`src/rtl/uart_rx_framer_pkg.sv`:
```
// Shared types and helpers for the 8N1 serial receive path.
// Imported by the framer top and its byte FIFO.
package uart_pkg;

  typedef enum logic [2:0] {
    IDLE,
    START,
    DATA,
    STOP,
    BREAK
  } rx_state_t;

  localparam logic UART_IDLE_LEVEL = 1'b1;

  // Elaboration-time ceiling log2, used for counter and pointer widths
  function automatic int clog2(input int n);
    int r;
    r = 0;
    while ((1 << r) < n) r++;
    return r;
  endfunction

endpackage

```
`src/rtl/uart_rx_framer_if.sv`:
```
// Host-facing receive interface: serial line in, FIFO read port and sticky error flags out.
interface uart_rx_if #(
  parameter int DATA_BITS = 8
);
  logic                 rx_serial_in;
  logic [DATA_BITS-1:0] rx_data_out;
  logic                 rx_read_en;
  logic                 rx_empty;
  logic                 rx_full;
  logic                 frame_err;
  logic                 overrun;
  logic                 err_clear;

  modport slave (
    input  rx_serial_in, rx_read_en, err_clear,
    output rx_data_out, rx_empty, rx_full, frame_err, overrun
  );

  modport master (
    output rx_serial_in, rx_read_en, err_clear,
    input  rx_data_out, rx_empty, rx_full, frame_err, overrun
  );
endinterface

```
`src/rtl/uart_rx_framer_fifo.sv`:
```
// Show-ahead synchronous byte FIFO; the head word is presented whenever non-empty.
// A push into a full FIFO is accepted only if a pop happens in the same cycle.
module rx_byte_fifo
  import uart_pkg::*;
#(
  parameter int DATA_BITS  = 8,
  parameter int FIFO_DEPTH = 16
) (
  input  logic                 clk,
  input  logic                 rst_n,
  input  logic                 push,
  input  logic [DATA_BITS-1:0] push_data,
  input  logic                 pop,
  output logic [DATA_BITS-1:0] data_out,
  output logic                 empty,
  output logic                 full,
  output logic                 drop
);
  localparam int PW = clog2(FIFO_DEPTH);

  logic [DATA_BITS-1:0] mem_q [FIFO_DEPTH];
  logic [PW-1:0]        wr_ptr_q, wr_ptr_d, rd_ptr_q, rd_ptr_d;
  logic [PW:0]          count_q, count_d;
  logic                 push_eff, pop_eff;

  assign empty    = (count_q == '0);
  assign full     = (count_q == (PW+1)'(FIFO_DEPTH));
  assign pop_eff  = pop & ~empty;
  assign push_eff = push & (~full | pop_eff);
  assign drop     = push & full & ~pop_eff;
  assign data_out = empty ? '0 : mem_q[rd_ptr_q];

  always_comb begin
    // NOTE: every always_comb output gets a default first so no path infers a latch.
    wr_ptr_d = wr_ptr_q;
    rd_ptr_d = rd_ptr_q;
    count_d  = count_q;
    if (push_eff) wr_ptr_d = wr_ptr_q + 1'b1;
    if (pop_eff)  rd_ptr_d = rd_ptr_q + 1'b1;
    case ({push_eff, pop_eff})
      2'b10:   count_d = count_q + 1'b1;
      2'b01:   count_d = count_q - 1'b1;
      default: count_d = count_q;
    endcase
  end

  always_ff @(posedge clk or negedge rst_n) begin
    if (!rst_n) begin
      wr_ptr_q <= '0;
      rd_ptr_q <= '0;
      count_q  <= '0;
    end else begin
      wr_ptr_q <= wr_ptr_d;
      rd_ptr_q <= rd_ptr_d;
      count_q  <= count_d;
    end
  end

  // NOTE: storage is not reset; the empty mux above keeps stale words off data_out.
  always_ff @(posedge clk) begin
    if (push_eff) mem_q[wr_ptr_q] <= push_data;
  end

endmodule

```
`src/rtl/uart_rx_framer.sv`:
```
// 8N1 asynchronous receiver: synchroniser, mid-bit sampling FSM, sticky error flags,
// and a show-ahead byte FIFO toward the host.
module uart_rx_framer
  import uart_pkg::*;
#(
  parameter int CLKS_PER_BIT = 16,
  parameter int DATA_BITS    = 8,
  parameter int FIFO_DEPTH   = 16
) (
  input logic      clk,
  input logic      rst_n,
  uart_rx_if.slave bus
);
  localparam int              TW       = clog2(CLKS_PER_BIT);
  localparam int              BW       = clog2(DATA_BITS);
  localparam logic [TW-1:0]   MID_T    = TW'(CLKS_PER_BIT / 2 - 1);
  localparam logic [TW-1:0]   LAST_T   = TW'(CLKS_PER_BIT - 1);
  localparam logic [BW-1:0]   LAST_BIT = BW'(DATA_BITS - 1);

  logic                 sync1_q, rx_s_q;
  rx_state_t            state_q, state_d;
  logic [TW-1:0]        timer_q, timer_d;
  logic [BW-1:0]        bit_idx_q, bit_idx_d;
  logic [DATA_BITS-1:0] shreg_q, shreg_d;
  logic                 frame_err_q, frame_err_d;
  logic                 overrun_q, overrun_d;
  logic                 push, frame_evt, drop;

  always_comb begin
    state_d   = state_q;
    timer_d   = timer_q;
    bit_idx_d = bit_idx_q;
    shreg_d   = shreg_q;
    push      = 1'b0;
    frame_evt = 1'b0;
    unique case (state_q)
      IDLE: begin
        timer_d = '0;
        if (rx_s_q != UART_IDLE_LEVEL) state_d = START;
      end
      START: begin
        if (timer_q == MID_T) begin
          timer_d   = '0;
          bit_idx_d = '0;
          // A line that is high again at the start-bit centre was only a glitch
          state_d   = (rx_s_q == UART_IDLE_LEVEL) ? IDLE : DATA;
        end else begin
          timer_d = timer_q + 1'b1;
        end
      end
      DATA: begin
        if (timer_q == LAST_T) begin
          timer_d            = '0;
          shreg_d[bit_idx_q] = rx_s_q;
          if (bit_idx_q == LAST_BIT) state_d   = STOP;
          else                       bit_idx_d = bit_idx_q + 1'b1;
        end else begin
          timer_d = timer_q + 1'b1;
        end
      end
      STOP: begin
        if (timer_q == LAST_T) begin
          timer_d   = '0;
          push      = rx_s_q;
          frame_evt = ~rx_s_q;
          state_d   = rx_s_q ? IDLE : BREAK;
        end else begin
          timer_d = timer_q + 1'b1;
        end
      end
      BREAK: begin
        timer_d = '0;
        if (rx_s_q == UART_IDLE_LEVEL) state_d = IDLE;
      end
      default: state_d = IDLE;
    endcase

    // A new error event outranks a coincident clear
    frame_err_d = frame_evt | (frame_err_q & ~bus.err_clear);
    overrun_d   = drop      | (overrun_q   & ~bus.err_clear);
  end

  always_ff @(posedge clk or negedge rst_n) begin
    if (!rst_n) begin
      sync1_q     <= UART_IDLE_LEVEL;
      rx_s_q      <= UART_IDLE_LEVEL;
      state_q     <= IDLE;
      timer_q     <= '0;
      bit_idx_q   <= '0;
      shreg_q     <= '0;
      frame_err_q <= 1'b0;
      overrun_q   <= 1'b0;
    end else begin
      // NOTE: sequential state uses non-blocking assignment so all flops update together.
      sync1_q     <= bus.rx_serial_in;
      rx_s_q      <= sync1_q;
      state_q     <= state_d;
      timer_q     <= timer_d;
      bit_idx_q   <= bit_idx_d;
      shreg_q     <= shreg_d;
      frame_err_q <= frame_err_d;
      overrun_q   <= overrun_d;
    end
  end

  assign bus.frame_err = frame_err_q;
  assign bus.overrun   = overrun_q;

  rx_byte_fifo #(
    .DATA_BITS  (DATA_BITS),
    .FIFO_DEPTH (FIFO_DEPTH)
  ) u_fifo (
    .clk       (clk),
    .rst_n     (rst_n),
    .push      (push),
    .push_data (shreg_d),
    .pop       (bus.rx_read_en),
    .data_out  (bus.rx_data_out),
    .empty     (bus.rx_empty),
    .full      (bus.rx_full),
    .drop      (drop)
  );

endmodule

```
`src/flat_wrapper.sv`:
```
// flat-port wrapper written by rule: the top's interface ports become plain ports
module uart_rx_framer_flat import uart_pkg::*;
#(
  parameter int CLKS_PER_BIT = 16,
  parameter int DATA_BITS    = 8,
  parameter int FIFO_DEPTH   = 16
)
  (clk, rst_n, bus_rx_serial_in, bus_rx_read_en, bus_err_clear, bus_rx_data_out, bus_rx_empty, bus_rx_full, bus_frame_err, bus_overrun);
  uart_rx_if #(.DATA_BITS(DATA_BITS)) bus_i ();
  input logic clk;
  input logic rst_n;
  input wire logic [$bits(bus_i.rx_serial_in)-1:0] bus_rx_serial_in;
  input wire logic [$bits(bus_i.rx_read_en)-1:0] bus_rx_read_en;
  input wire logic [$bits(bus_i.err_clear)-1:0] bus_err_clear;
  output wire logic [$bits(bus_i.rx_data_out)-1:0] bus_rx_data_out;
  output wire logic [$bits(bus_i.rx_empty)-1:0] bus_rx_empty;
  output wire logic [$bits(bus_i.rx_full)-1:0] bus_rx_full;
  output wire logic [$bits(bus_i.frame_err)-1:0] bus_frame_err;
  output wire logic [$bits(bus_i.overrun)-1:0] bus_overrun;
  assign bus_i.rx_serial_in = bus_rx_serial_in;
  assign bus_i.rx_read_en = bus_rx_read_en;
  assign bus_i.err_clear = bus_err_clear;
  assign bus_rx_data_out = bus_i.rx_data_out;
  assign bus_rx_empty = bus_i.rx_empty;
  assign bus_rx_full = bus_i.rx_full;
  assign bus_frame_err = bus_i.frame_err;
  assign bus_overrun = bus_i.overrun;
  uart_rx_framer #(.CLKS_PER_BIT(CLKS_PER_BIT), .DATA_BITS(DATA_BITS), .FIFO_DEPTH(FIFO_DEPTH)) u_core (.clk(clk), .rst_n(rst_n), .bus(bus_i));
endmodule
```
`config.mk`:
```
export PLATFORM = asap7
export DESIGN_NAME = uart_rx_framer_flat
export DESIGN_NICKNAME = d
export VERILOG_FILES = /design/src/rtl/uart_rx_framer_pkg.sv /design/src/rtl/uart_rx_framer_if.sv /design/src/rtl/uart_rx_framer_fifo.sv /design/src/rtl/uart_rx_framer.sv /design/src/flat_wrapper.sv
export SDC_FILE = /design/constraint.sdc
export NUM_CORES = 1
export LEC_CHECK = 0
export BUFFER_PORTS_ARGS = -buffer_cell BUFx2_ASAP7_75t_R
export CAP_MARGIN = 20
export CELL_PAD_IN_SITES_DETAIL_PLACEMENT = 0
export CELL_PAD_IN_SITES_GLOBAL_PLACEMENT = 1
export CORE_MARGIN = 2
export CORE_UTILIZATION = 50
export CORNER = TC
export DETAILED_ROUTE_END_ITERATION = 16
export PLACE_DENSITY_LB_ADDON = 0.05
export SYNTH_ARGS = -nofsm -noshare
export SYNTH_HDL_FRONTEND = slang
export SYNTH_SLANG_ARGS = --single-unit
```
`constraint.sdc`:
```
# times in ps, capacitances in fF
create_clock -name clk -period 910 [get_ports clk]
set_clock_uncertainty 10 [all_clocks]
set_input_delay 182 -clock clk [delete_from_list [all_inputs] [get_ports clk]]
set_output_delay 182 -clock clk [all_outputs]
set_load 2 [all_outputs]
```
# [Yosys cells after proc, flatten, opt, wreduce, memory -nomap -nowiden]
# Memories as Yosys holds them, arrays and structs flattened.
# Index checks and enable logic that the tools add are counted.
[word_totals] word_cells=90 n_memories=1 register_bits=35 ramBits=128 out_inout_bits=12 input_bits=5
[memory_table] name="u_core.u_fifo.mem_q" words=16 width=8 rd=1 rd_ports_with_merged_regs=0 wr=1 line="uart_rx_framer_fifo.sv:21" text="logic [DATA_BITS-1:0] mem_q [FIFO_DEPTH];"
[op_classes] magnitude_cmp=2 muxes=29 bitwise_logic=14 n_reduce_logical=10 eq_ne=17 n_addsub=6
[ops] operator="$mux W3" count=10
[ops] operator="$mux W8" count=3
[ops] operator="$pmux W3 S5" count=1
[ops] operator="$add A4 B1 Y4 const B" count=3
[ops] operator="$pmux W4 S3" count=1
[ops] operator="$ne A2 B1 Y1 const B" count=5
[ops] operator="$pmux W5 S2" count=1
[ops] operator="$bwmux W8" count=1
[ops] operator="$mux W4" count=2
[ops] operator="$mux W1" count=7
[ops] operator="$and A1 B1 Y1" count=6
[ops] operator="$eq A3 B2 Y1 const B" count=2
[ops] operator="$eq A3 B3 Y1 const B" count=2
[ops] operator="$pmux W3 S2" count=1
[ops] operator="$reduce_and A6 Y1" count=1
[ops] operator="$add A5 B1 Y5 const B" count=1
[ops] operator="$eq A5 B5 Y1 const B" count=1
[ops] operator="$logic_not A5 Y1" count=1
[ops] operator="$not A1 Y1" count=5
[ops] operator="$sub A5 B1 Y5 const B" count=1
[ops] operator="$eq A4 B3 Y1 const B" count=1
[ops] operator="$eq A4 B4 Y1 const B" count=1
[ops] operator="$lt A3 B4 Y1 const B" count=1
[ops] operator="$ne A2 B2 Y1 const B" count=2
[ops] operator="other kinds (14)" count=18

# [Depth between registers and ports, before layout]
[depth] ltp_word=7 mapped_depth=12 ltp_nobuf=12

# [Modules after synthesis]
# From an unflattened synthesis, not the netlist that was laid out.
[unflattened] cells_unflattened=851 hier_area_um2=116.844
[modules_own_cells] mod="rx_byte_fifo" seq_area_each_um2=42.253 instances=1 area_each_um2=99.159 cells_per_inst=727
[modules_own_cells] mod="uart_rx_framer" seq_area_each_um2=8.340 instances=1 area_each_um2=17.686 cells_per_inst=124

# [Least setup slack after synthesis]
# OpenSTA, ideal clock, no wires.
[synth_timing] path_kind="flip-flop to flip-flop" start="register u_core.timer_q[0]" end="register u_core.u_fifo.count_q[4]" required_ps=881.1 setup_time_ps=18.9 slack_ps=451.2 path_buffers=1 stages_incl_launch_ff=12 arrival_ps=429.9 cell_sequence="DFFASRHQNx1 -> OR4x1 -> OR5x2 -> BUFx6f -> NAND2x1 -> INVx2 -> FAx1 -> AND3x1 -> INVx1 -> OA211x2 -> AO221x1 -> XNOR2x2"
[synth_between] elab_chain_len=6
[synth_lines] item="start, declared" line="uart_rx_framer.sv:22" text="logic [TW-1:0] timer_q, timer_d;"
[synth_lines] item="start signal, assigned" line="uart_rx_framer.sv:98" text="timer_q <= timer_d;"
[synth_lines] item="$eq A4 B4 Y1 *" line="uart_rx_framer.sv:62" text="if (timer_q == LAST_T) begin"
[synth_lines] item="$mux W1 *" line="uart_rx_framer.sv:62"
[synth_lines] item="$mux W1 *" line="uart_rx_framer.sv:36" text="unique case (state_q)"
[synth_lines] item="$and A1 B1 Y1 *" line="uart_rx_framer_fifo.sv:29" text="assign push_eff = push & (~full | pop_eff);"
[synth_lines] item="$eq A2 B1 Y1 / $eq A2 B2 Y1 (equally long branches)" line="uart_rx_framer_fifo.sv:40" text="case ({push_eff, pop_eff})"
[synth_lines] item="$pmux W5 S2 / $reduce_bool A2 Y1 (equally long branches)"
[synth_lines] item="end signal, assigned" line="uart_rx_framer_fifo.sv:55" text="count_q <= count_d;"
[synth_lines] item="end, declared" line="uart_rx_framer_fifo.sv:23" text="logic [PW:0] count_q, count_d;"
# Mark *: on every way between the ends. The rest lies on a longest branch, timed or not.
# A chain may end at the register's enable or synchronous reset.

# [Worst setup path in the final report]
[layout_timing] start="register u_core.u_fifo.rd_ptr_q[2]" end="output bus_rx_data_out[0]"
[layout_between] elab_chain_len=2
[layout_lines] item="start, declared" line="uart_rx_framer_fifo.sv:22" text="logic [PW-1:0] wr_ptr_q, wr_ptr_d, rd_ptr_q, rd_ptr_d;"
[layout_lines] item="start signal, assigned" line="uart_rx_framer_fifo.sv:54" text="rd_ptr_q <= rd_ptr_d;"
[layout_lines] item="$mem_v2 Z16 W8"
[layout_lines] item="$mux W8" line="uart_rx_framer_fifo.sv:31" text="assign data_out = empty ? '0 : mem_q[rd_ptr_q];"
[layout_lines] item="end, declared" line="flat_wrapper.sv:15" text="output wire logic [$bits(bus_i.rx_data_out)-1:0] bus_rx_data_out;"
# Every way passes these cells.

==> impl_metrics.env <==
export IMPL_status="complete, no violations"
export IMPL_fin_tns_setup_ps=0
export IMPL_num_antenna_cells=0
export IMPL_timing_rr_start="u_core.timer_q[0]$_DFFE_PN0P_"
export IMPL_drc=0
export IMPL_crit_path_max_fanout=34
export IMPL_synthArstFlopShare_pct=21.5
export IMPL_clock_latency_ps=85
export IMPL_die_h_um=19.4
export IMPL_max_stage_delay_ps=149
export IMPL_ys_types=36
export IMPL_finalWorstSetupSlack_ps=165
export IMPL_synthAdderAreaFrac_pct=0.344
export IMPL_worstHoldStart="u_core.sync1_q$_DFF_PN1_"
export IMPL_cts_tree="built"
export IMPL_reg2regPathDepth=10
export IMPL_vias=7404
export IMPL_cp_end_kind="output pin"
export IMPL_start_util_pct=51.2
export IMPL_fillers=1201
export IMPL_drt_initial_drc_count=122
export IMPL_crit_buf_inv=2
export IMPL_ir_drop_v=0.00290
export IMPL_hold_viol=0
export IMPL_cp_slowest_cell="DFFASRHQNx1"
export IMPL_syn_to_final_growth_pct=2.76
export IMPL_synth_warnings=1
export IMPL_rows=56
export IMPL_cap_violations=0
export IMPL_crit_arrival_ps=553
export IMPL_min_path_type="flop to flop"
export IMPL_dr_wl_m3_mm=1.12
export IMPL_wl_m4_um=111
export IMPL_die_area_um2=377
export IMPL_dieWidth_um=19.4
export IMPL_pre_cts_ws_ps=263
export IMPL_grt_pass1_vias=6753
export IMPL_cts_max_path_buffers=2
export IMPL_grt_max_degree=131
export IMPL_viasPerCell=7.39
export IMPL_drive_gt1_share_pct=33.4
export IMPL_power_density_nw_per_um2=6340
export IMPL_cts_made_buffers=17
export IMPL_whs_path_depth=1
export IMPL_crit_start="u_core.u_fifo.rd_ptr_q[2]$_DFFE_PN0P_"
export IMPL_ctsResizeCount=0
export IMPL_synth_comb_area_leader="compound AO/OA/AOI/OAI gates"
export IMPL_slew_headroom_pct=21.7
export IMPL_reg2reg_to="u_core.u_fifo.count_q[4]$_DFFE_PN0P_"
export IMPL_grt_usage_pct=7.04
export IMPL_final_cell_mix="NAND2x1, OA21x2, DFFHQNx1"
export IMPL_ys_seq_area_share_pct=42.6
export IMPL_synth_area_um2=119
export IMPL_cts_root_buf="BUFx4"
export IMPL_top_layer="M5"
export IMPL_cp_required_ps=718
export IMPL_cts_hold_buf=0
export IMPL_worstMarginPinSlew_ps=250
export IMPL_register_area_um2=50.6
export IMPL_m2_length_um=952
export IMPL_path_delay_family="buffers and inverters"
export IMPL_fmax_mhz=1340
export IMPL_routedWlPerCell_um=2.20
export IMPL_crit_path_start_kind="flop"
export IMPL_p_leak_nw=108
export IMPL_finalNonFillerCells=1002
export IMPL_synth_xor_area_share_pct=1.36
export IMPL_dp_cells=970
export IMPL_final_common_cell="NAND2x1"
export IMPL_cts_setup_buffers=0
export IMPL_grt_pass1_wl_mm=3.48
export IMPL_layout_nets=884
export IMPL_ys_flop_type="DFFHQNx1"
export IMPL_hpwlAfterDp_mm=1.47
export IMPL_drtAntennaViolNets=0
export IMPL_critPathKind="flop to output pin"
export IMPL_rsz0062_at_grt="false"
export IMPL_hold_end="u_core.rx_s_q$_DFF_PN1_"
export IMPL_numClockSinks=163
export IMPL_clkTransAtPathRegs_ps=17
export IMPL_ios=17
export IMPL_fin_crit_sh_pct=81.9
export IMPL_multi_input_area_um2=55.5
export IMPL_avgSynthCellArea_um2=0.135
export IMPL_drt_total_wl_mm=2.20
export IMPL_synth_compound_area_share_pct=22.8
export IMPL_htree_levels=4
export IMPL_io_buffers=16
export IMPL_place_congestion=0.562
export IMPL_ys_ff_latch=163
export IMPL_place_area_um2=116
export IMPL_synthCells=881
export IMPL_finalSetupViolCount=0
export IMPL_grt_overflow_total=0
export IMPL_drv_slew=0
export IMPL_firstDrtPassIters=3
export IMPL_coreArea_um2=232
export IMPL_reg2reg_slack_ps=385
export IMPL_cp_cell_sequence="INVx1 > OA211x2 > OA33x2 > AND3x1 > BUFx2"
export IMPL_fin_crit_ps=745
export IMPL_synth_simple_area_share_pct=22.2
export IMPL_design_area_um2=122
stage by stage:
stage / hold slack [ps] / utilization, % / power (W)
2_1_floorplan: 36.6 / - / 0.000528
3_3_place_gp: 37.7 / 50.1 / 0.000569
3_5_place_dp: 37.7 / 50.1 / 0.000571
4_1_cts: 37.4 / 52.6 / 0.000776
5_1_grt: 39.4 / 52.6 / 0.000798
6_report: 37.0 / 52.6 / 0.000774
flip-flops by register name, indices dropped and copies added, names as in the netlist, 3 cells and up:
name                    cells
u_core.shreg_q              8
u_core.u_fifo.mem_q       128
u_core.u_fifo.count_q       5
u_core.timer_q              4
u_core.bit_idx_q            3
u_core.u_fifo.rd_ptr_q      4
u_core.u_fifo.wr_ptr_q      4
u_core.state_q              3
layer usage:
metal	GRT usage (%)	vias up
M7	0	-
M6	0	0
M5	1.35	0
M4	1.56	25
M3	14.6	246
M2	16.5	4239
M1	-	2894
cell families after synthesis:
group,count (synthesis)
and+or+nand+nor,295
AOI/OAI and AO/OA,246
buffers and inverters,164
DFF,163
xor gates and xnor gates,10
adders and majority gates,2
other,1
worst max-delay path by stage:
stage / endpoint / slack (ps) / cells past startpoint
global placement: bus_rx_data_out[0] / 278 / 5
floorplan: u_core.u_fifo.count_q[4]$_DFFE_PN0P_ / 451 / 11
detailed placement: bus_rx_data_out[0] / 263 / 5
finish: bus_rx_data_out[0] / 165 / 5
global route: bus_rx_data_out[0] / 140 / 5
CTS: bus_rx_data_out[0] / 171 / 5
synthesized netlist by cell type (2+ instances only):
cell type | n | area [um2]
AND2x2 | 9 | 0.787
AND3x1 | 16 | 1.40
AND4x1 | 4 | 0.408
AO21x1 | 6 | 0.525
AO32x1 | 3 | 0.350
AOI21x1 | 11 | 1.28
BUFx12f | 11 | 2.89
BUFx2 | 40 | 2.92
BUFx3 | 6 | 0.525
BUFx4f | 4 | 0.467
BUFx6f | 13 | 1.90
DFFASRHQNx1 | 35 | 13.3
DFFHQNx1 | 128 | 37.3
FAx1 | 2 | 0.408
INVx1 | 89 | 3.89
NAND2x1 | 211 | 18.5
NOR2x1 | 16 | 1.40
OA211x2 | 65 | 7.58
OA21x2 | 139 | 14.2
OA33x2 | 16 | 2.33
OAI21x1 | 3 | 0.350
OR2x2 | 8 | 0.700
OR3x1 | 8 | 0.700
OR4x1 | 16 | 1.63
OR5x1 | 4 | 0.467
XNOR2x2 | 7 | 1.12
XOR2x2 | 2 | 0.321
power by group:
part	internal (W)	switching, W
Combinational	0.000143	0.000146
Sequential	0.000243	0.0000329
Clock	0.000124	0.0000846
layout make-up:
| class | count | area share, % |
|---|---|---|
| multi-input cells | 553 | 45.5 |
| flip-flops and latches | 163 | 41.5 |
| clock buffers | 25 | 4.31 |
| inverters | 90 | 3.24 |
| well taps | 112 | 2.68 |
| tie cells | 35 | 1.25 |
| repair buffers | 17 | 1.08 |
| clock inverters | 7 | 0.526 |
Note: power is estimated with default switching activity, not from simulation.
